## src/rtl/uart_tx_mmio.sv

```systemverilog
// Memory-mapped 8N1 UART transmitter: a TXDATA/STATUS register pair with a one-cycle
// enable/ready handshake, feeding a byte FIFO drained by a serialiser FSM.
module uart_tx_mmio #(
  parameter int unsigned CLK_FREQ   = 50000000,
  parameter int unsigned BAUD_RATE  = 115200,
  parameter int unsigned FIFO_DEPTH = 8
) (
  input  logic        clk,
  input  logic        reset,
  input  logic        write_enable,
  input  logic        read_enable,
  input  logic [31:0] address,
  input  logic [31:0] data_in,
  output logic [31:0] data_out,
  output logic        mem_ready,
  output logic        uart_tx
);

  localparam int unsigned ClksPerBit = CLK_FREQ / BAUD_RATE;
  localparam int unsigned PtrW       = (FIFO_DEPTH > 1) ? $clog2(FIFO_DEPTH) : 1;
  localparam int unsigned CntW       = PtrW + 1;
  localparam int unsigned BaudW      = (ClksPerBit > 1) ? $clog2(ClksPerBit) : 1;

  localparam logic [BaudW-1:0] BaudReload = BaudW'(ClksPerBit - 1);
  localparam logic [CntW-1:0]  DepthCnt   = CntW'(FIFO_DEPTH);

  typedef enum logic [1:0] {StIdle, StStart, StData, StStop} state_e;

  // Bus side
  logic        mem_ready_q;
  logic [31:0] data_out_q;
  logic        accept, wr_acc, rd_acc;
  logic [1:0]  reg_sel;
  logic [31:0] rdata;
  logic [31:0] status;

  // FIFO
  logic [7:0]      fifo_mem_q [FIFO_DEPTH];
  logic [PtrW-1:0] wr_ptr_q, rd_ptr_q;
  logic [CntW-1:0] count_q, count_d;
  logic            overflow_q, overflow_d;
  logic            fifo_full, fifo_empty;
  logic            push_req, push, pop;
  logic [7:0]      fifo_head;
  logic [7:0]      count8;

  // Serialiser
  state_e          state_q;
  logic [BaudW-1:0] baud_q;
  logic [2:0]      bit_idx_q;
  logic [7:0]      shift_q;
  logic            tx_q;
  logic            busy;

  logic unused_bits;
  assign unused_bits = ^{address[31:4], address[1:0], data_in[31:8]};

  assign reg_sel = address[3:2];
  assign accept  = (write_enable | read_enable) & ~mem_ready_q;
  assign wr_acc  = accept & write_enable;
  // A simultaneous write wins; the read side then leaves data_out alone.
  assign rd_acc  = accept & read_enable & ~write_enable;

  assign fifo_full  = (count_q == DepthCnt);
  assign fifo_empty = (count_q == '0);
  assign fifo_head  = fifo_mem_q[rd_ptr_q];
  assign busy       = (state_q != StIdle);
  assign count8     = 8'(count_q);

  assign pop      = ~fifo_empty &
                    ((state_q == StIdle) | ((state_q == StStop) & (baud_q == '0)));
  assign push_req = wr_acc & (reg_sel == 2'd0);
  // A pop in the same cycle frees the slot a full-FIFO push needs.
  assign push     = push_req & (~fifo_full | pop);

  assign status = {16'h0000, count8, 4'h0, overflow_q, busy, fifo_empty, fifo_full};
  assign rdata  = (reg_sel == 2'd1) ? status : 32'h0000_0000;

  always_comb begin
    count_d = count_q;
    case ({push, pop})
      2'b10:   count_d = count_q + CntW'(1);
      2'b01:   count_d = count_q - CntW'(1);
      default: count_d = count_q;
    endcase
  end

  always_comb begin
    overflow_d = overflow_q;
    if (wr_acc && (reg_sel == 2'd1)) begin
      overflow_d = 1'b0;
    end else if (push_req && !push) begin
      overflow_d = 1'b1;
    end
  end

  always_ff @(posedge clk or posedge reset) begin
    if (reset) begin
      mem_ready_q <= 1'b0;
      data_out_q  <= 32'h0000_0000;
    end else begin
      mem_ready_q <= accept;
      if (rd_acc) begin
        data_out_q <= rdata;
      end
    end
  end

  always_ff @(posedge clk or posedge reset) begin
    if (reset) begin
      wr_ptr_q   <= '0;
      rd_ptr_q   <= '0;
      count_q    <= '0;
      overflow_q <= 1'b0;
    end else begin
      count_q    <= count_d;
      overflow_q <= overflow_d;
      if (push) begin
        wr_ptr_q <= wr_ptr_q + PtrW'(1);
      end
      if (pop) begin
        rd_ptr_q <= rd_ptr_q + PtrW'(1);
      end
    end
  end

  // Storage needs no reset: count and pointers define what is valid.
  always_ff @(posedge clk) begin
    if (push) begin
      fifo_mem_q[wr_ptr_q] <= data_in[7:0];
    end
  end

  always_ff @(posedge clk or posedge reset) begin
    if (reset) begin
      state_q   <= StIdle;
      baud_q    <= '0;
      bit_idx_q <= 3'd0;
      shift_q   <= 8'h00;
      tx_q      <= 1'b1;
    end else begin
      unique case (state_q)
        StIdle: begin
          tx_q <= 1'b1;
          if (!fifo_empty) begin
            shift_q <= fifo_head;
            baud_q  <= BaudReload;
            tx_q    <= 1'b0;
            state_q <= StStart;
          end
        end
        StStart: begin
          if (baud_q != '0) begin
            baud_q <= baud_q - BaudW'(1);
          end else begin
            baud_q    <= BaudReload;
            tx_q      <= shift_q[0];
            shift_q   <= {1'b0, shift_q[7:1]};
            bit_idx_q <= 3'd0;
            state_q   <= StData;
          end
        end
        StData: begin
          if (baud_q != '0) begin
            baud_q <= baud_q - BaudW'(1);
          end else begin
            baud_q <= BaudReload;
            if (bit_idx_q == 3'd7) begin
              tx_q    <= 1'b1;
              state_q <= StStop;
            end else begin
              tx_q      <= shift_q[0];
              shift_q   <= {1'b0, shift_q[7:1]};
              bit_idx_q <= bit_idx_q + 3'd1;
            end
          end
        end
        StStop: begin
          if (baud_q != '0) begin
            baud_q <= baud_q - BaudW'(1);
          end else if (!fifo_empty) begin
            // Chain straight into the next start bit.
            shift_q <= fifo_head;
            baud_q  <= BaudReload;
            tx_q    <= 1'b0;
            state_q <= StStart;
          end else begin
            tx_q    <= 1'b1;
            state_q <= StIdle;
          end
        end
        default: begin
          tx_q    <= 1'b1;
          state_q <= StIdle;
        end
      endcase
    end
  end

  assign data_out  = data_out_q;
  assign mem_ready = mem_ready_q;
  assign uart_tx   = tx_q;

endmodule
```

## config.mk

```make
export PLATFORM = asap7
export DESIGN_NAME = uart_tx_mmio
export DESIGN_NICKNAME = d
export VERILOG_FILES = /design/src/rtl/uart_tx_mmio.sv
export SDC_FILE = /design/constraint.sdc
export NUM_CORES = 1
export LEC_CHECK = 0
export BUFFER_PORTS_ARGS = -buffer_cell BUFx2_ASAP7_75t_R
export CORE_MARGIN = 2.5
export CORE_UTILIZATION = 40
export CORNER = TC
export CTS_CLUSTER_DIAMETER = 10
export DETAILED_ROUTE_END_ITERATION = 10
export SETUP_SLACK_MARGIN = 5.0
export SLEW_MARGIN = 10
export SYNTH_ARGS = -nofsm -noshare
export SYNTH_HDL_FRONTEND = slang
export SYNTH_SLANG_ARGS = --single-unit
```

## constraint.sdc

```tcl
# times in ps, capacitances in fF
create_clock -name clk -period 697 [get_ports clk]
set_clock_uncertainty 10 [all_clocks]
set_input_delay 174.25 -clock clk [delete_from_list [all_inputs] [get_ports clk]]
set_output_delay 174.25 -clock clk [all_outputs]
set_load 0.5 [all_outputs]
```

## asap7_excerpts/config.mk

```make
# Excerpt of asap7/config.mk
# The design's config.mk overrides what is set with ?=.
export DONT_USE_CELLS          = *x1p*_ASAP7* *xp*_ASAP7*
export DONT_USE_CELLS          += SDF* ICG*
export IO_PLACER_H             ?= M4
export IO_PLACER_V             ?= M5
export MIN_ROUTING_LAYER       ?= M2
export MIN_CLK_ROUTING_LAYER   ?= M4
export MAX_ROUTING_LAYER       ?= M7
```

## asap7_excerpts/tech.lef

```lef
# Excerpt of asap7/lef/asap7_tech_1x_201209.lef
LAYER M1
  TYPE ROUTING ;
  DIRECTION VERTICAL ;
  PITCH 0.036 ;
  WIDTH 0.018 ;
END M1
LAYER M2
  TYPE ROUTING ;
  DIRECTION HORIZONTAL ;
  WIDTH 0.018 ;
  PITCH 0.045 0.036 ;
END M2
LAYER M3
  TYPE ROUTING ;
  DIRECTION VERTICAL ;
  PITCH 0.036 ;
  WIDTH 0.018 ;
END M3
LAYER M4
  TYPE ROUTING ;
  DIRECTION HORIZONTAL ;
  PITCH 0.048 ;
  WIDTH 0.024 ;
END M4
LAYER M5
  TYPE ROUTING ;
  DIRECTION VERTICAL ;
  PITCH 0.048 ;
  WIDTH 0.024 ;
END M5
LAYER M6
  TYPE ROUTING ;
  DIRECTION HORIZONTAL ;
  PITCH 0.064 ;
  WIDTH 0.032 ;
END M6
LAYER M7
  TYPE ROUTING ;
  DIRECTION VERTICAL ;
  PITCH 0.064 ;
  WIDTH 0.032 ;
  TYPE ROUTING ;
  DIRECTION VERTICAL ;
END M7
# Excerpt of asap7/lef/asap7sc7p5t_28_R_1x_220121a.lef
SITE asap7sc7p5t
  CLASS CORE ;
  SIZE 0.054 BY 0.270 ;
END asap7sc7p5t
```

## asap7_excerpts/setRC.tcl

```tcl
# Excerpt of asap7/setRC.tcl
# Resistance in kohm and capacitance in fF, per um of wire. Final timing uses extracted values instead.
set_layer_rc -layer M2 -resistance 4.62311E-02 -capacitance 1.84542E-01
set_layer_rc -layer M3 -resistance 3.63251E-02 -capacitance 1.53955E-01
set_layer_rc -layer M4 -resistance 2.03083E-02 -capacitance 1.89434E-01
set_layer_rc -layer M5 -resistance 1.93005E-02 -capacitance 1.71593E-01
set_layer_rc -layer M6 -resistance 1.18619E-02 -capacitance 1.76146E-01
set_layer_rc -layer M7 -resistance 1.25311E-02 -capacitance 1.47030E-01
set_wire_rc -signal -resistance 3.23151E-02 -capacitance 1.73323E-01
set_wire_rc -clock -resistance 5.13971E-02 -capacitance 1.44549E-01
```

## asap7_excerpts/cells.lib

```liberty
/* An excerpt, not the whole library; the values are those that the flow read. It holds, for a
   selection of cell families, the type with the most total area after synthesis of the first run.
   It also covers part of the worst setup path after layout of the first run. Delay tables are given
   for some arcs of that path. All files have the units and conditions of the first. Other cells,
   attributes and tables are omitted. */
/* asap7/lib/NLDM/asap7sc7p5t_AO_RVT_TT_nldm_211120.lib.gz */
library (asap7sc7p5t_AO_RVT_TT_nldm_211120) {
  delay_model : table_lookup;
  capacitive_load_unit (1,ff);
  leakage_power_unit : "1pW";
  time_unit : "1ps";
  voltage_unit : "1V";
  nom_temperature : 25;
  nom_voltage : 0.7;
  operating_conditions (PVT_0P7V_25C) {
    process : 1;
    temperature : 25;
    voltage : 0.7;
  }
  lu_table_template (delay_template_7x7_x1) {
    variable_1 : input_net_transition;
    variable_2 : total_output_net_capacitance;
  }
  cell (AO21x1_ASAP7_75t_R) {
    area : 0.08748;
    leakage_power () {
      value : 121.333;
    }
    pin (Y) {
      direction : output;
      function : "(A1 * A2) + (B)";
    }
    pin (A1) {
      direction : input;
      capacitance : 0.556025;
    }
    pin (A2) {
      direction : input;
      capacitance : 0.57002;
    }
    pin (B) {
      direction : input;
      capacitance : 0.570737;
    }
  }
  cell (AOI211x1_ASAP7_75t_R) {
    area : 0.17496;
    pin (Y) {
      direction : output;
      function : "(!A1 * !B * !C) + (!A2 * !B * !C)";
      timing () {
        related_pin : "A2";
        timing_sense : negative_unate;
        timing_type : combinational;
        cell_fall (delay_template_7x7_x1) {
          index_1 ("5, 10, 20, 40, 80, 160, 320");
          index_2 ("0.72, 1.44, 2.88, 5.76, 11.52, 23.04, 46.08");
          values ( \
            "14.7871, 19.052, 27.4202, 43.9233, 76.7217, 142.139, 272.87", \
            "16.3811, 20.6297, 28.9657, 45.4955, 78.2914, 143.686, 274.422", \
            "19.4833, 23.7347, 32.1728, 48.5665, 81.4881, 146.805, 277.43", \
            "25.1845, 30.3451, 38.8025, 55.4117, 88.0605, 153.301, 283.954", \
            "33.5238, 40.0553, 50.7297, 68.9828, 101.605, 167.002, 297.316", \
            "44.9018, 53.3038, 67.5966, 91.6459, 128.98, 193.675, 324.518", \
            "61.1453, 72.1256, 91.0619, 122.07, 171.999, 248.48, 379.254" \
          );
        }
      }
    }
    pin (A1) {
      direction : input;
      capacitance : 0.821352;
    }
    pin (A2) {
      direction : input;
      capacitance : 0.905058;
    }
    pin (B) {
      direction : input;
      capacitance : 0.880672;
    }
    pin (C) {
      direction : input;
      capacitance : 0.96419;
    }
  }
}
/* asap7/lib/NLDM/asap7sc7p5t_INVBUF_RVT_TT_nldm_220122.lib.gz */
library (asap7sc7p5t_INVBUF_RVT_TT_nldm_211120) {
  cell (INVx1_ASAP7_75t_R) {
    area : 0.04374;
    leakage_power () {
      value : 51.1588;
    }
    pin (Y) {
      direction : output;
      function : "!A";
    }
    pin (A) {
      direction : input;
      capacitance : 0.619928;
    }
  }
}
/* asap7/lib/NLDM/asap7sc7p5t_SEQ_RVT_TT_nldm_220123.lib */
library (asap7sc7p5t_SEQ_RVT_TT_nldm_220123) {
  lu_table_template (delay_template_7x7) {
    variable_1 : input_net_transition;
    variable_2 : total_output_net_capacitance;
  }
  cell (DFFASRHQNx1_ASAP7_75t_R) {
    area : 0.37908;
    pin (QN) {
      direction : output;
      function : "IQN";
      timing () {
        related_pin : "CLK";
        timing_sense : non_unate;
        timing_type : rising_edge;
        cell_rise (delay_template_7x7) {
          index_1 ("5, 10, 20, 40, 80, 160, 320");
          index_2 ("0.72, 1.44, 2.88, 5.76, 11.52, 23.04, 46.08");
          values ( \
            "51.286, 56.4726, 65.0016, 79.1087, 103.387, 149.391, 240.437", \
            "53.0107, 58.1956, 66.7304, 80.8384, 105.117, 151.12, 242.151", \
            "56.3661, 61.5683, 70.0939, 84.197, 108.496, 154.343, 245.679", \
            "61.9452, 67.1315, 75.668, 89.7751, 114.05, 160.054, 251.087", \
            "69.8395, 75.034, 83.5705, 97.6775, 121.97, 167.944, 259.157", \
            "80.5917, 85.7686, 94.3048, 108.414, 132.658, 178.637, 269.669", \
            "94.6007, 99.7828, 108.309, 122.414, 146.703, 192.672, 283.54" \
          );
        }
      }
    }
    pin (CLK) {
      direction : input;
      capacitance : 0.462899;
    }
    pin (D) {
      direction : input;
      capacitance : 0.561679;
    }
    pin (RESETN) {
      direction : input;
      capacitance : 0.73979;
    }
    pin (SETN) {
      direction : input;
      capacitance : 1.07945;
    }
    ff (IQN,IQNN) {
      clear : "!SETN";
      clocked_on : "CLK";
      next_state : "!D";
      preset : "!RESETN";
    }
  }
  cell (DFFHQNx1_ASAP7_75t_R) {
    area : 0.2916;
    leakage_power () {
      value : 229.737;
    }
    pin (QN) {
      direction : output;
      function : "IQN";
    }
    pin (CLK) {
      direction : input;
      capacitance : 0.474736;
    }
    pin (D) {
      direction : input;
      capacitance : 0.558822;
    }
    ff (IQN,IQNN) {
      clocked_on : "CLK";
      next_state : "!D";
    }
  }
}
/* asap7/lib/NLDM/asap7sc7p5t_SIMPLE_RVT_TT_nldm_211120.lib.gz */
library (asap7sc7p5t_SIMPLE_RVT_TT_nldm_211120) {
  cell (AND3x1_ASAP7_75t_R) {
    area : 0.08748;
    leakage_power () {
      value : 100.76;
    }
    pin (Y) {
      direction : output;
      function : "(A * B * C)";
    }
    pin (A) {
      direction : input;
      capacitance : 0.589755;
    }
    pin (B) {
      direction : input;
      capacitance : 0.553015;
    }
    pin (C) {
      direction : input;
      capacitance : 0.55229;
    }
  }
  cell (OR3x1_ASAP7_75t_R) {
    area : 0.08748;
    leakage_power () {
      value : 98.7865;
    }
    pin (Y) {
      direction : output;
      function : "(A) + (B) + (C)";
    }
    pin (A) {
      direction : input;
      capacitance : 0.591509;
    }
    pin (B) {
      direction : input;
      capacitance : 0.553062;
    }
    pin (C) {
      direction : input;
      capacitance : 0.553348;
    }
  }
}
```

# ---- Word-level counts from Yosys, hierarchy flattened
# Memories as Yosys holds them, arrays and structs flattened.
# Index checks and enable logic that the tools add are counted.
dict set report totals {
  latchBits 0
  word_cells 97
  reg_bits 67
  ram_bits 64
  mem_count 1
  rom_bits 0
}
# name depth word_bits read_ports rd_ports_with_merged_regs wr line
set mem_list {}
lappend mem_list {fifo_mem_q 8 8 1 0 1 38} ;# logic [7:0] fifo_mem_q [FIFO_DEPTH];
dict set report classes {
  reduce_logical 17
  n_eq_ne 14
  order_cmp 0
  n_bitwise 15
  mux 33
  shift 0
  add_sub_neg 6
  multipliers 0
  n_div 0
}
# op n
set op_table {}
lappend op_table {{2-to-1 mux 8 bit} 5}
lappend op_table {{one-hot mux 8 bit (4 select lines)} 1}
lappend op_table {{2-to-1 mux 9 bit} 3}
lappend op_table {{one-hot mux 9 bit (3 select lines)} 1}
lappend op_table {{2-to-1 mux 12 bit} 1}
lappend op_table {{inequality test 2 bit (second input constant)} 6}
lappend op_table {{2-to-1 mux 1 bit} 10}
lappend op_table {{2-to-1 mux 2 bit} 5}
lappend op_table {{adder 3 x 1 -> 3 bit (second input constant)} 3}
lappend op_table {{logical NOT 9 bit} 1}
lappend op_table {{2-to-1 mux 3 bit} 3}
lappend op_table {{nonzero test 9 bit} 1}
lappend op_table {{subtractor 9 x 1 -> 9 bit (second input constant)} 1}
lappend op_table {{AND 1 bit} 8}
lappend op_table {{one-hot mux 2 bit (4 select lines)} 1}
lappend op_table {{one-hot mux 4 bit (2 select lines)} 1}
lappend op_table {{AND reduction 4 bit} 2}
lappend op_table {{nonzero test 2 bit} 4}
lappend op_table {{equality test 2 x 1 -> 1 bit (second input constant)} 3}
lappend op_table {{equality test 2 bit (second input constant)} 3}
lappend op_table {{one-hot mux 3 bit (2 select lines)} 1}
lappend op_table {{AND reduction 5 bit} 1}
lappend op_table {{adder 4 x 1 -> 4 bit (second input constant)} 1}
lappend op_table {{equality test 4 bit (second input constant)} 1}
lappend op_table {{11 further kinds} 18}

# ---- Depth between registers and ports, before layout
# Gate-level depths: netlist of the first run.
dict set report depth {
  ltp_word 10
  mapped_depth 9
  mapped_depth_nobuf 7
}

# ---- Least setup slack after synthesis of the first run
# OpenSTA, ideal clock, no wires.
dict set report synth_timing {
  kind {input to register}
  from {input write_enable}
  to {register count_q[2]}
  path_slack_ps 280.3
  required_ps 668.1
  arrival_time_ps 387.8
  setup_time_ps 18.9
  path_stages 9
  cell_sequence {NAND2x1 > OR3x1 > BUFx2 > AND4x1 > BUFx3 > FAx1 > NOR2x1 > AO32x1 > XNOR2x2}
}
dict set report synth_between {
  elab_chain_cells 7
  word_cells_on_any_way 9
  classes_between {eq/ne: 2; mux: 1; bitwise: 5; reduce/logical: 1}
}
# item line
set synth_rtl {}
lappend synth_rtl {{from (decl)} 10} ;# input logic write_enable,
lappend synth_rtl {{bitwise OR 1 bit} 59} ;# assign accept = (write_enable | read_enable) & ~mem_ready_q;
lappend synth_rtl {{AND 1 bit} 59}
lappend synth_rtl {{AND 1 bit *} 60} ;# assign wr_acc = accept & write_enable;
lappend synth_rtl {{AND 1 bit *} 72} ;# assign push_req = wr_acc & (reg_sel == 2'd0);
lappend synth_rtl {{AND 1 bit *} 74} ;# assign push = push_req & (~fifo_full | pop);
lappend synth_rtl {{equality test 2 x 1 -> 1 bit or equality test 2 bit (tied branches)} 81} ;# case ({push, pop})
lappend synth_rtl {{one-hot mux 4 bit (2 select lines) or nonzero test 2 bit (tied branches)} n/a}
lappend synth_rtl {{to (signal assigned)} 116} ;# count_q <= count_d;
lappend synth_rtl {{to (decl)} 40} ;# logic [CntW-1:0] count_q, count_d;
# Mark *: on every way between the ends. The rest lies on a longest branch, timed or not.
# A chain may end at the register's enable or synchronous reset.

# ---- Worst setup path after layout of the first run
dict set report layout_timing {
  from {register state_q[0]}
  to {memory fifo_mem_q[7][3]}
}
dict set report layout_between {
  elab_chain_cells 8
  word_cells_on_any_way 9
  classes_between {eq/ne: 1; mux: 2; bitwise: 5; reduce/logical: 1}
}
# item line
set layout_rtl {}
lappend layout_rtl {{from (decl)} 48} ;# state_e state_q;
lappend layout_rtl {{from (signal assigned)} 136} ;# state_q <= StIdle;
lappend layout_rtl {{from (signal assigned)} 149} ;# state_q <= StStart;
lappend layout_rtl {{from (signal assigned)} 160} ;# state_q <= StData;
lappend layout_rtl {{equality test 2 bit} 71} ;# ((state_q == StIdle) | ((state_q == StStop) & (baud_q == '0)));
lappend layout_rtl {{AND 1 bit} 71}
lappend layout_rtl {{bitwise OR 1 bit *} 71}
lappend layout_rtl {{AND 1 bit *} 70} ;# assign pop = ~fifo_empty &
lappend layout_rtl {{bitwise OR 1 bit *} 74}
lappend layout_rtl {{AND 1 bit *} 74}
lappend layout_rtl {{2-to-1 mux 1 bit *} 129} ;# if (push) begin
lappend layout_rtl {{2-to-1 mux 1 bit (implied by the code) *} 130} ;# fifo_mem_q[wr_ptr_q] <= data_in[7:0];
lappend layout_rtl {{to (decl)} 38}
# Marked as above.

# ---- Cells and area after synthesis of the first run, for the excerpt's cell types
# cell_type n total_area_um2
set synth_cells_by_type {}
lappend synth_cells_by_type {DFFHQNx1 64 18.662}
lappend synth_cells_by_type {DFFASRHQNx1 43 16.300}
lappend synth_cells_by_type {AND3x1 57 4.986}
lappend synth_cells_by_type {OR3x1 53 4.636}
lappend synth_cells_by_type {INVx1 102 4.461}
lappend synth_cells_by_type {AO21x1 47 4.112}
lappend synth_cells_by_type {AOI211x1 4 0.700}
lappend synth_cells_by_type {{types not in the excerpt (31)} 281 29.816}
lappend synth_cells_by_type {{all cells} 651 83.675}

# ---- Worst setup path after layout of the first run, arc by arc
# Loads are pin plus wire capacitance. Wire resistance can move a delay away from a plain table lookup.
dict set report layout_launch {
  kind {register to register}
  launch_clk_at_ps 68.0
}
# cell_type pins edge_in_out wire_delay_in_ps input_transition_ps load_cap_fF cell_delay_ps out_arrival_ps
set layout_path_arcs {}
lappend layout_path_arcs {DFFASRHQNx1 CLK->QN rise->rise 0.0 31.9 11.69 111.5 179.6}
lappend layout_path_arcs {XNOR2x2 B->Y rise->rise 2.4 116.8 22.63 88.3 270.3}
lappend layout_path_arcs {AOI211x1 A2->Y rise->fall 4.0 112.6 16.30 136.9 411.2}
lappend layout_path_arcs {NOR2x1 A->Y fall->rise 6.9 230.2 7.17 77.1 495.2}
lappend layout_path_arcs {OA21x2 A2->Y rise->rise 0.7 102.5 0.70 38.2 534.1}
dict set report layout_path_end {
  arrival_time_ps 534.2
  required_ps 743.6
  path_slack_ps 209.4
}

==> impl_results.md, run 1 <==
- Outcome: finished, final reports clean
- Die Ht: just under 20 um
- Worst-Skew Late Latency: between 70 and 80 ps
- Setup ws final: ~210 ps
- Crit path max-delay cell type: AOI211x1
- Layout Cells excl Fill: 796
- Syn Std Cell Area: between 80 and 90 sq um
- Total of max-cap violations: 0
- RSZ-0062 raised after global routing: false
- Yosys cell types: 38
- Vias per std cell: around 7
- Total detailed-routing wirelength: ~1700 um
- Post-CTS sizing: 0
- Area leader, netlist: DFFHQNx1
- Clock slew at reported path FFs: 32 ps
- Synth async-reset ratio: around two fifths
- All-Layer GR Usage: under 10%
- Worst vdd ir: 1570 uV
- Worst setup EP type: flip-flop
- Hold Path Origin: data_out[8]
- Slew @ Worst Pin: 230 ps
- NumNets Final: 756
- First drt pass iteration count: 4
- Routed Antenna Nets: 0
- FP Rows: 52
- Placement Cell Area: between 80 and 90 sq um
- Clock buffer depth: 2
- Top-level I/O count: between 100 and 150
- Largest net degree at the start of global routing: 48
- Avg Synthesized Cell Area: 0.129 sq um
- Syn-to-layout area delta: 5.42%
- Clock Tree Root: BUFx4
- H-tree depth: 3
- CP required: 744 ps
- # Post-CTS Setup Buffers: 0
- Worst slack at placement: between 200 and 250 ps
- IO buf count: 23
- ANT cells: 0
- RR Endpoint: fifo_mem_q[7][3]
- DR DRC count: 0
- Synth top area share: 22.3%
- Hold-fix buffers, CTS: 0
- Endpoint, Worst Hold: data_out[8]
- Sequential-to-total area share from yosys stat: 41.8%
- FMAX: approximately 2100 MHz
- First-pass GRT wire length: 2640 um
- Sink Count: around 110
- Vias in the first global route: 4983
- WP data arrival: about 530 ps
- Routability cong.: 0.550
- CP Max Fanout: 22
- Die ar.: about 380 sq um
- CP startpoint kind: flip-flop
- Slowest stage delay, CP: ~140 ps
- Dominant cells by area after synthesis: DFFHQNx1 (22%), DFFASRHQNx1 (19%), AND3x1 (6.0%)
- Synth Flop Type: DFFHQNx1
- WHS: around 46 ps
- Die width: ~20 um
- Fill cell total of the finished layout: around 1000
- Period utilization: between 60% and 70%
- Final Slew Violations: 0
- Cell Pwr Density: ~6300 mW/mm^2
- Initial cell density of the core: about two fifths
- Slew headroom: around 28%
- HP Class: reg -> reg
- DRT iter0 DRCs: 132
- Seq cells post-synth: ~110
- Setup TNS: 0 ps
- Final Hold Viols: 0
- Global route total overflow: 0
- CP Class: reg -> reg
- Cells after Synth: ~650
- Pleak: 71.4 nW
- Share of cells above drive strength 1: 20.4%
- Flop-to-flop setup slack: between 200 and 250 ps
- Worst reg2reg path depth: 4
- FF-to-FF Start: state_q[0]
- CTS tree: built
- Yosys warns: 1
- Via count: 5595
- WHS Path Cells: 1
- CTS Buf Count: 9
- Post-DP HPWL: around 1200 um
- Final Cell Area: between 80 and 90 sq um
- Core area: slightly above 200 sq um
- Min cycle time layout: just under 500 ps
- DP Cell Count: 780
- Worst path cell trace: XNOR2x2, AOI211x1, NOR2x1, OA21x2
- Final Setup Violations: 0
- Wire length per cell: between 2 and 2.5 um
[flip-flops by register name, indices dropped and copies added (netlist names)]
register and flops:
shift_q 8, wr_ptr_q 3, uart_tx 1, fifo_mem_q 64, count_q 4, rd_ptr_q 3
baud_q 9, mem_ready 1, data_out 8, bit_idx_q 3, overflow_q 1, state_q 2
[cells in the mapped netlist, types with 2 or more instances]
master / number
OA31x2: 8
INVx1: 102
BUFx2: 56
NAND3x1: 3
DFFASRHQNx1: 43
AO21x1: 47
BUFx6f: 6
OA21x2: 34
AO32x1: 4
BUFx4f: 4
AOI21x1: 2
XNOR2x2: 9
OR4x1: 6
AO221x1: 3
OA22x2: 2
OAI22x1: 15
DFFHQNx1: 64
OA211x2: 33
OR3x1: 53
NAND2x1: 47
AND4x1: 12
AOI211x1: 4
AND2x2: 8
NOR2x1: 16
AND3x1: 57
[layer usage]
metal	global-route usage (%)	wire, um
M2	12.1	694
M3	10.6	825
M4	1.54	118
M5	1.38	44
M6	0	0
M7	0	0
[cells in the final DEF (no fill, tap or decap), types with 6 or more instances in the layout]
cell	instances
DFFASRHQNx1	43
AND2x2	8
TIEHIx1	43
OA21x2	34
AND4x1	12
BUFx4	9
NOR2x1	16
DFFHQNx1	64
XNOR2x2	9
OA31x2	8
OAI22x1	15
OR4x1	6
BUFx2	23
INVx1	102
OR3x1	53
NAND2x1	47
TIELOx1	24
AO21x1	47
AND3x1	57
OA211x2	33
[cell families after synthesis]
kind of cell	count (synthesis)	synth area share [%]
buf+inv	169	11.9
simple gates	205	22.1
compound gates	157	21.9
flops	107	41.8
fa+ha+maj	1	0.244
xor+xnor	10	1.93
other cells	2	0.105
[metrics by stage]
step	utilization, %	power [mW]
final	43.6	0.560
after global routing	43.6	0.580
after CTS	43.6	0.562
after detailed placement	42.5	0.466
after global placement	42.5	0.464
after floorplan	-	0.455
[report_power, final]
part	leakage [nW]	internal [mW]	switching (mW)
combinational	48.0	0.0829	0.0749
clock	2.09	0.0325	0.0681
sequential	21.3	0.263	0.0387
[critical path: cells and delay by family, from the launching register on]
kind / cells / cell delay, ps
AOI/OAI and AO/OA: 2 / 175
xor gates and xnor gates: 1 / 88
DFF: 1 / 112
and+or+nand+nor: 1 / 77
[how the worst max path moves through the flow]
stage                                   to  slack (ps)          from  cells past startpoint
after floorplan                 count_q[2]         280  write_enable                      9
after global placement    fifo_mem_q[7][4]         216    state_q[0]                      4
after detailed placement  fifo_mem_q[7][0]         213    state_q[0]                      4
after CTS                 fifo_mem_q[7][4]         212    state_q[0]                      4
after global routing      fifo_mem_q[7][4]         187    state_q[0]                      4
final                     fifo_mem_q[7][3]         209    state_q[0]                      4
[area by class of cell]
type	instances	area [sq um]	area share, %
clock buffer	10	1.04	1.17
clock inverter	6	1.11	1.26
inverter	102	4.46	5.06
multi-input combinational	373	38.7	43.8
sequential	107	35.0	39.6
tap	104	3.03	3.44
tie	67	2.93	3.32
timing repair buffer	27	2.03	2.30
No activity file was read; power rests on OpenSTA's default activity.
==> inputs of run 2 (changes only) <==
ABC_AREA = 1   (was unset)
clock period = 420 ps   (was 697 ps; I/O delays follow)
==> impl_results.md, run 2 <==
- Most common library cell in the layout ignoring fill and taps: INVx1 (unchanged)
- FP Rows: 55 (was 52)
- Slowest stage delay, CP: 78 ps (was 137 ps)
- Cell Pwr Density: 10900 mW/mm^2 (was 6350 mW/mm^2)
- Setup TNS: 0 ps (unchanged)
- Clock slew at reported path FFs: 33 ps (was 32 ps)
- Comb pwr share: 39.3% (was 28.2%)
- H-tree depth: 3 (unchanged)
- Final Hold Viols: 0 (unchanged)
- Final Setup Violations: 0 (unchanged)
- Max reg flops: 64 (unchanged)
- CP required: 465 ps (was 744 ps)
- Syn Std Cell Area: 93.9 sq um (was 83.7 sq um)
- Slew @ Worst Pin: 207 ps (was 230 ps)
- Compound-Gate Fraction of Synth Area: 22.0% (was 21.9%)
- Routability cong.: 0.535 (was 0.550)
- Period utilization: 93.7% (was 70.0%)
- NumNets Final: 846 (was 756)
- CTS tree: built (unchanged)
- Biggest regs: fifo_mem_q x64, baud_q x9 (unchanged)
- Sink Count: 107 (unchanged)
- Global route total overflow: 0 (unchanged)
- Synth cell count leaders: INVx1 (126), NAND2x1 (68), DFFHQNx1 (64) (was INVx1 (102), DFFHQNx1 (64), AND3x1 (57))
- HP Class: in -> reg (was reg -> reg)
- Worst vdd ir: 3210 uV (was 1570 uV)
- Sw Share: 38.5% (was 32.5%)
- Synth async-reset ratio: 40.2% (unchanged)
- Min cycle time layout: 393 ps (was 488 ps)
- Post-DP HPWL: 1310 um (was 1180 um)
- Worst setup EP type: flip-flop (unchanged)
- Yosys warns: 1 (unchanged)
- Final Cell Area: 101 sq um (was 88.2 sq um)
- Top-level I/O count: 102 (unchanged)
- Die Ht: 20.3 um (was 19.5 um)
- CP startpoint kind: flip-flop (unchanged)
- Worst-Skew Late Latency: 70 ps (was 71 ps)
- Via count: 5942 (was 5595)
- Synth Flop Type: DFFHQNx1 (unchanged)
- Synth top area share: 19.9% (was 22.3%)
- DR DRC count: 0 (unchanged)
- Crit path max-delay cell type: DFFASRHQNx1 (was AOI211x1)
- Total of max-cap violations: 0 (unchanged)
- ANT cells: 0 (unchanged)
- Post-CTS sizing: 0 (unchanged)
- Worst path cell trace: NAND2x1, NOR2x1, NAND3x2, AOI21x1, NOR2x2, NOR2x2, NAND2x2, BUFx6f, OAI21x1, NAND2x2 (was XNOR2x2, AOI211x1, NOR2x1, OA21x2)
- Most flops, register: fifo_mem_q (unchanged)
- Wire length per cell: 2.00 um (was 2.11 um)
- Fill cell total of the finished layout: 1119 (was 1037)
- Clock Tree Root: BUFx4 (unchanged)
- Core area: 226 sq um (was 202 sq um)
- Largest net degree at the start of global routing: 33 (was 48)
- Slew headroom: 35.4% (was 28.1%)
- RSZ-0062 raised after global routing: false (unchanged)
- CTS Buf Count: 9 (unchanged)
- Die width: 20.3 um (was 19.5 um)
- Adder-Cell Fraction of Synth Area: 0.217% (was 0.244%)
- Avg Synthesized Cell Area: 0.131 sq um (was 0.129 sq um)
- Register share of total power: 41.8% (was 53.9%)
- First-pass GRT wire length: 2880 um (was 2640 um)
- Seq cells post-synth: 107 (unchanged)
- Switching power: 0.424 mW (was 0.182 mW)
- Syn-to-layout area delta: 7.63% (was 5.42%)
- Vias in the first global route: 5664 (was 4983)
- Outcome: finished, final reports clean (unchanged)
- Vias per std cell: 6.66 (was 7.03)
- Routed Antenna Nets: 0 (unchanged)
- Die ar.: 413 sq um (was 379 sq um)
- Initial cell density of the core: 41.5% (was 41.3%)
- First drt pass iteration count: 3 (was 4)
- CP Class: reg -> reg (unchanged)
- Pleak: 80.1 nW (was 71.4 nW)
- Simple-gate area share of the yosys netlist: 26.7% (was 22.1%)
- Design Power: 1.10 mW (was 0.560 mW)
- Final Slew Violations: 0 (unchanged)
- Hold-fix buffers, CTS: 0 (unchanged)
- Main combinational cell family by area after synthesis: simple AND/OR/NAND/NOR gates (unchanged)
- XOR/XNOR share of the synthesized area: 1.72% (was 1.93%)
- WHS: 45.3 ps (was 45.9 ps)
- Most common cell in the synthesized netlist: INVx1 (unchanged)
- Sequential-to-total area share from yosys stat: 37.3% (was 41.8%)
- Clk pwr share: 18.9% (was 18.0%)
- Int Power: 0.678 mW (was 0.378 mW)
- Dominant cells by area after synthesis: DFFHQNx1 (20%), DFFASRHQNx1 (17%), NAND3x1 (8.9%) (was DFFHQNx1 (22%), DFFASRHQNx1 (19%), AND3x1 (6.0%))
- Most frequent cells in the layout: INVx1 (125), NAND2x1 (68), DFFHQNx1 (64) (was INVx1 (102), DFFHQNx1 (64), AND3x1 (57))
- IO buf count: 23 (unchanged)
- Area leader, netlist: DFFHQNx1 (unchanged)
- WP data arrival: 439 ps (was 534 ps)
- Share of cells above drive strength 1: 18.7% (was 20.4%)
- Cells after Synth: 715 (was 651)
- Clock buffer depth: 2 (unchanged)
- DRT iter0 DRCs: 159 (was 132)
- Placement Cell Area: 98.2 sq um (was 86.1 sq um)
- Flop-to-flop setup slack: 27 ps (was 209 ps)
- Yosys cell types: 38 (unchanged)
- All-Layer GR Usage: 5.33% (was 5.29%)
- CP Max Fanout: 17 (was 22)
- Total detailed-routing wirelength: 1790 um (was 1680 um)
- FMAX: 2540 MHz (was 2050 MHz)
-- run 2: cell types whose count changed after synthesis, moves of 21 or more --
cell     before  now
OR3x1        53   31
OAI21x1       1   55
INVx1       102  126
NAND2x1      47   68
NAND3x1       3   52
OA211x2      33    1
AND3x1       57    5
-- run 2: kinds of logic (layout without fill, tap and decap cells) --
logic type	after synthesis	after routing
other cells	2	67
buf+inv	191	193
xor+xnor	10	10
compound gates	186	186
simple gates	218	218
flops	107	107
fa+ha+maj	1	1
-- run 2: through the flow --
| stage | util [%] | std cells | setup slack, ps |
|---|---|---|---|
| floorplan | - | 780 | 14.4 |
| global placement | 43.4 | 871 | 6.70 |
| detailed placement | 43.4 | 871 | 3.59 |
| CTS | 44.5 | 888 | 13.9 |
| global route | 44.7 | 892 | 7.00 |
| finish | 44.7 | 892 | 26.7 |
-- run 2: final timing paths --
path	startpoint	end	cells after the start
setup reg to reg	baud_q[0]	fifo_mem_q[5][0]	10
max in group asynchronous	reset	bit_idx_q[2]	3
min in group asynchronous	reset	baud_q[3]	2
hold / removal	read_enable	mem_ready	2
hold reg to reg	shift_q[1]	shift_q[1]	1
setup / recovery	baud_q[0]	fifo_mem_q[5][0]	10
-- run 2: area by class of cell --
cell class / instances / area, sq um / area share (%)
tie: 67 / 2.93 / 2.90
timing repair buffer: 50 / 4.39 / 4.34
clock buffer: 13 / 2.07 / 2.05
sequential: 107 / 35.0 / 34.6
clock inverter: 3 / 0.277 / 0.274
tap: 110 / 3.21 / 3.18
inverter: 127 / 5.58 / 5.53
multi-input combinational: 415 / 47.6 / 47.1
-- run 2: routing by layer --
metal / up-vias / wire length [um] / GRT usage [%]
M1: 2339 / - / -
M2: 3351 / 714 / 11.9
M3: 213 / 925 / 11.2
M4: 39 / 120 / 1.72
M5: 0 / 27 / 0.812
M6: 0 / 0 / 0
M7: - / 0 / 0
-- run 2: worst max-delay path: cells and delay by family (launching register included) --
family                 cells  cell delay (ps)
AOI/OAI and AO/OA          2               39
buffers and inverters      1               35
DFF                        1               78
and+or+nand+nor            7              208
-- run 2: repair_timing --
action | in CTS | in global routing
setup buffers | 1 | 4
setup endpoints to repair | 8 | 17
pin swaps | 1 | 1
-- run 2: power groups by stage --
stage / registers (mW) / clock network (mW) / logic [mW]
floorplan: 0.466 / 0 / 0.394
global placement: 0.472 / 0 / 0.427
detailed placement: 0.474 / 0 / 0.433
CTS: 0.461 / 0.211 / 0.435
global route: 0.466 / 0.219 / 0.458
finish: 0.461 / 0.209 / 0.433
==> inputs of run 3 (changes only) <==
clock period = 500 ps   (was 420 ps; I/O delays follow)
==> impl_results.md, run 3 (synthesized netlist as in run 2, its figures left out) <==
- Core area: 226 sq um (unchanged)
- Final Cell Area: 98.8 sq um (was 101 sq um)
- Slew @ Worst Pin: 212 ps (was 207 ps)
- Final Setup Violations: 0 (unchanged)
- Die ar.: 413 sq um (unchanged)
- Hold-fix buffers, CTS: 0 (unchanged)
- DRT iter0 DRCs: 123 (was 159)
- Clock buffer depth: 2 (unchanged)
- CP startpoint kind: flip-flop (unchanged)
- Switching power: 0.354 mW (was 0.424 mW)
- Initial cell density of the core: 41.5% (unchanged)
- Global route total overflow: 0 (unchanged)
- Most frequent cells in the layout: INVx1 (125), NAND2x1 (68), DFFHQNx1 (64) (unchanged)
- Pleak: 75.3 nW (was 80.1 nW)
- Worst-Skew Late Latency: 69 ps (was 70 ps)
- Wire length per cell: 2.08 um (was 2.00 um)
- First drt pass iteration count: 4 (was 3)
- DR DRC count: 0 (unchanged)
- CTS Buf Count: 9 (unchanged)
- CTS tree: built (unchanged)
- Worst setup EP type: flip-flop (unchanged)
- Syn-to-layout area delta: 5.22% (was 7.63%)
- Routability cong.: 0.553 (was 0.535)
- FP Rows: 55 (unchanged)
- Biggest regs: fifo_mem_q x64, baud_q x9 (unchanged)
- CP Max Fanout: 24 (was 17)
- Share of cells above drive strength 1: 17.0% (was 18.7%)
- ANT cells: 0 (unchanged)
- Post-layout util: 43.7% (was 44.7%)
- Total of max-cap violations: 0 (unchanged)
- Routed Antenna Nets: 0 (unchanged)
- Largest net degree at the start of global routing: 29 (was 33)
- Cell Pwr Density: 8980 mW/mm^2 (was 10900 mW/mm^2)
- Slew headroom: 33.8% (was 35.4%)
- M2 WL: 718 um (was 714 um)
- H-tree depth: 3 (unchanged)
- Clock Tree Root: BUFx4 (unchanged)
- First-pass GRT wire length: 2930 um (was 2880 um)
- Final Slew Violations: 0 (unchanged)
- WP data arrival: 493 ps (was 439 ps)
- Vias in the first global route: 5734 (was 5664)
- Clk pwr share: 16.2% (was 18.9%)
- RSZ-0062 raised after global routing: false (unchanged)
- Setup TNS: 0 ps (unchanged)
- CP Class: reg -> reg (unchanged)
- Die Ht: 20.3 um (unchanged)
- IO buf count: 23 (unchanged)
- CP required: 545 ps (was 465 ps)
- Post-DP HPWL: 1280 um (was 1310 um)
- Placement Cell Area: 97.0 sq um (was 98.2 sq um)
- Min cycle time layout: 449 ps (was 393 ps)
- Top-level I/O count: 102 (unchanged)
- # Post-CTS Setup Buffers: 0 (was 1)
- WL M3: 943 um (was 925 um)
- Sw Share: 39.9% (was 38.5%)
- Total detailed-routing wirelength: 1820 um (was 1790 um)
- All-Layer GR Usage: 5.46% (was 5.33%)
- Comb pwr share: 40.1% (was 39.3%)
- Period utilization: 89.7% (was 93.7%)
- Vias per std cell: 6.81 (was 6.66)
- Int Power: 0.533 mW (was 0.678 mW)
- Fill cell total of the finished layout: 1154 (was 1119)
- Max reg flops: 64 (unchanged)
- Clock slew at reported path FFs: 33 ps (about the same)
- Flop-to-flop setup slack: 51 ps (was 27 ps)
- M4 wire length: 118 um (was 120 um)
- Post-CTS sizing: 0 (unchanged)
- Final Hold Viols: 0 (unchanged)
- Most common library cell in the layout ignoring fill and taps: INVx1 (unchanged)
- Die width: 20.3 um (unchanged)
- Sink Count: 107 (unchanged)
- Outcome: finished, final reports clean (unchanged)
- FMAX: 2230 MHz (was 2540 MHz)
- Via count: 5962 (was 5942)
- NumNets Final: 830 (was 846)
- HP Class: reg -> reg (was in -> reg)
- Worst vdd ir: 2490 uV (was 3210 uV)
- Register share of total power: 43.7% (was 41.8%)
- WHS: 47.0 ps (was 45.3 ps)
- Most flops, register: fifo_mem_q (unchanged)
## run 3: cell count changes in the layout (fill, tap and decap cells not counted)
cell	delta
BUFx10	+1
INVx3	+1
INVx4	+1
BUFx6f	-5
BUFx24	-2
INVx2	-1
BUFx3	-11
## run 3: worst paths after layout
path	cells past startpoint	to	from
min in group asynchronous	2	baud_q[5]	reset
max in group asynchronous	3	data_out[3]	reset
hold / removal	1	shift_q[6]	shift_q[6]
setup reg to reg	9	fifo_mem_q[4][7]	baud_q[4]
hold reg to reg	1	shift_q[6]	shift_q[6]
setup / recovery	9	fifo_mem_q[4][7]	baud_q[4]
## run 3: worst max-delay path, cell delays in order, from the launching register on
cell and delay, ps:
DFFASRHQNx1 81, NAND2x1 33, NOR2x1 32, NAND3x2 37, AOI21x1 41, NOR2x2 39
NOR2x2 27, NAND2x2 68, OAI21x1 27, NAND2x1 21
## run 3: through the flow
stage | worst slack, ps | instances | power [mW]
after floorplan | 86.1 | 780 | 0.722
after global routing | 31.1 | 876 | 0.922
final | 51.4 | 876 | 0.887
after CTS | 54.0 | 876 | 0.893
after global placement | 58.5 | 860 | 0.748
after detailed placement | 56.9 | 860 | 0.755
## run 3: final cells by class
class / count / area, sq um / area share, %
clock buffer: 12 / 1.40 / 1.42
tap: 110 / 3.21 / 3.25
inverter: 127 / 5.58 / 5.65
clock inverter: 4 / 0.379 / 0.384
timing repair buffer: 34 / 2.70 / 2.73
multi-input combinational: 415 / 47.6 / 48.2
sequential: 107 / 35.0 / 35.4
tie: 67 / 2.93 / 2.97
## run 3: metal layers
layer | GRT usage, % | share of wire [%] | up-vias
M1 | - | - | 2307
M2 | 12.1 | 39 | 3391
M3 | 11.5 | 52 | 218
M4 | 1.62 | 6.5 | 46
M5 | 1.13 | 2.0 | 0
M6 | 0 | 0 | 0
M7 | 0 | 0 | -
## run 3: power by group through the flow
stage	clock [mW]	combinational (mW)	sequential, mW
after floorplan	0	0.331	0.391
after global placement	0	0.351	0.397
after detailed placement	0	0.357	0.398
after CTS	0.147	0.358	0.388
after global routing	0.154	0.376	0.392
final	0.144	0.356	0.387
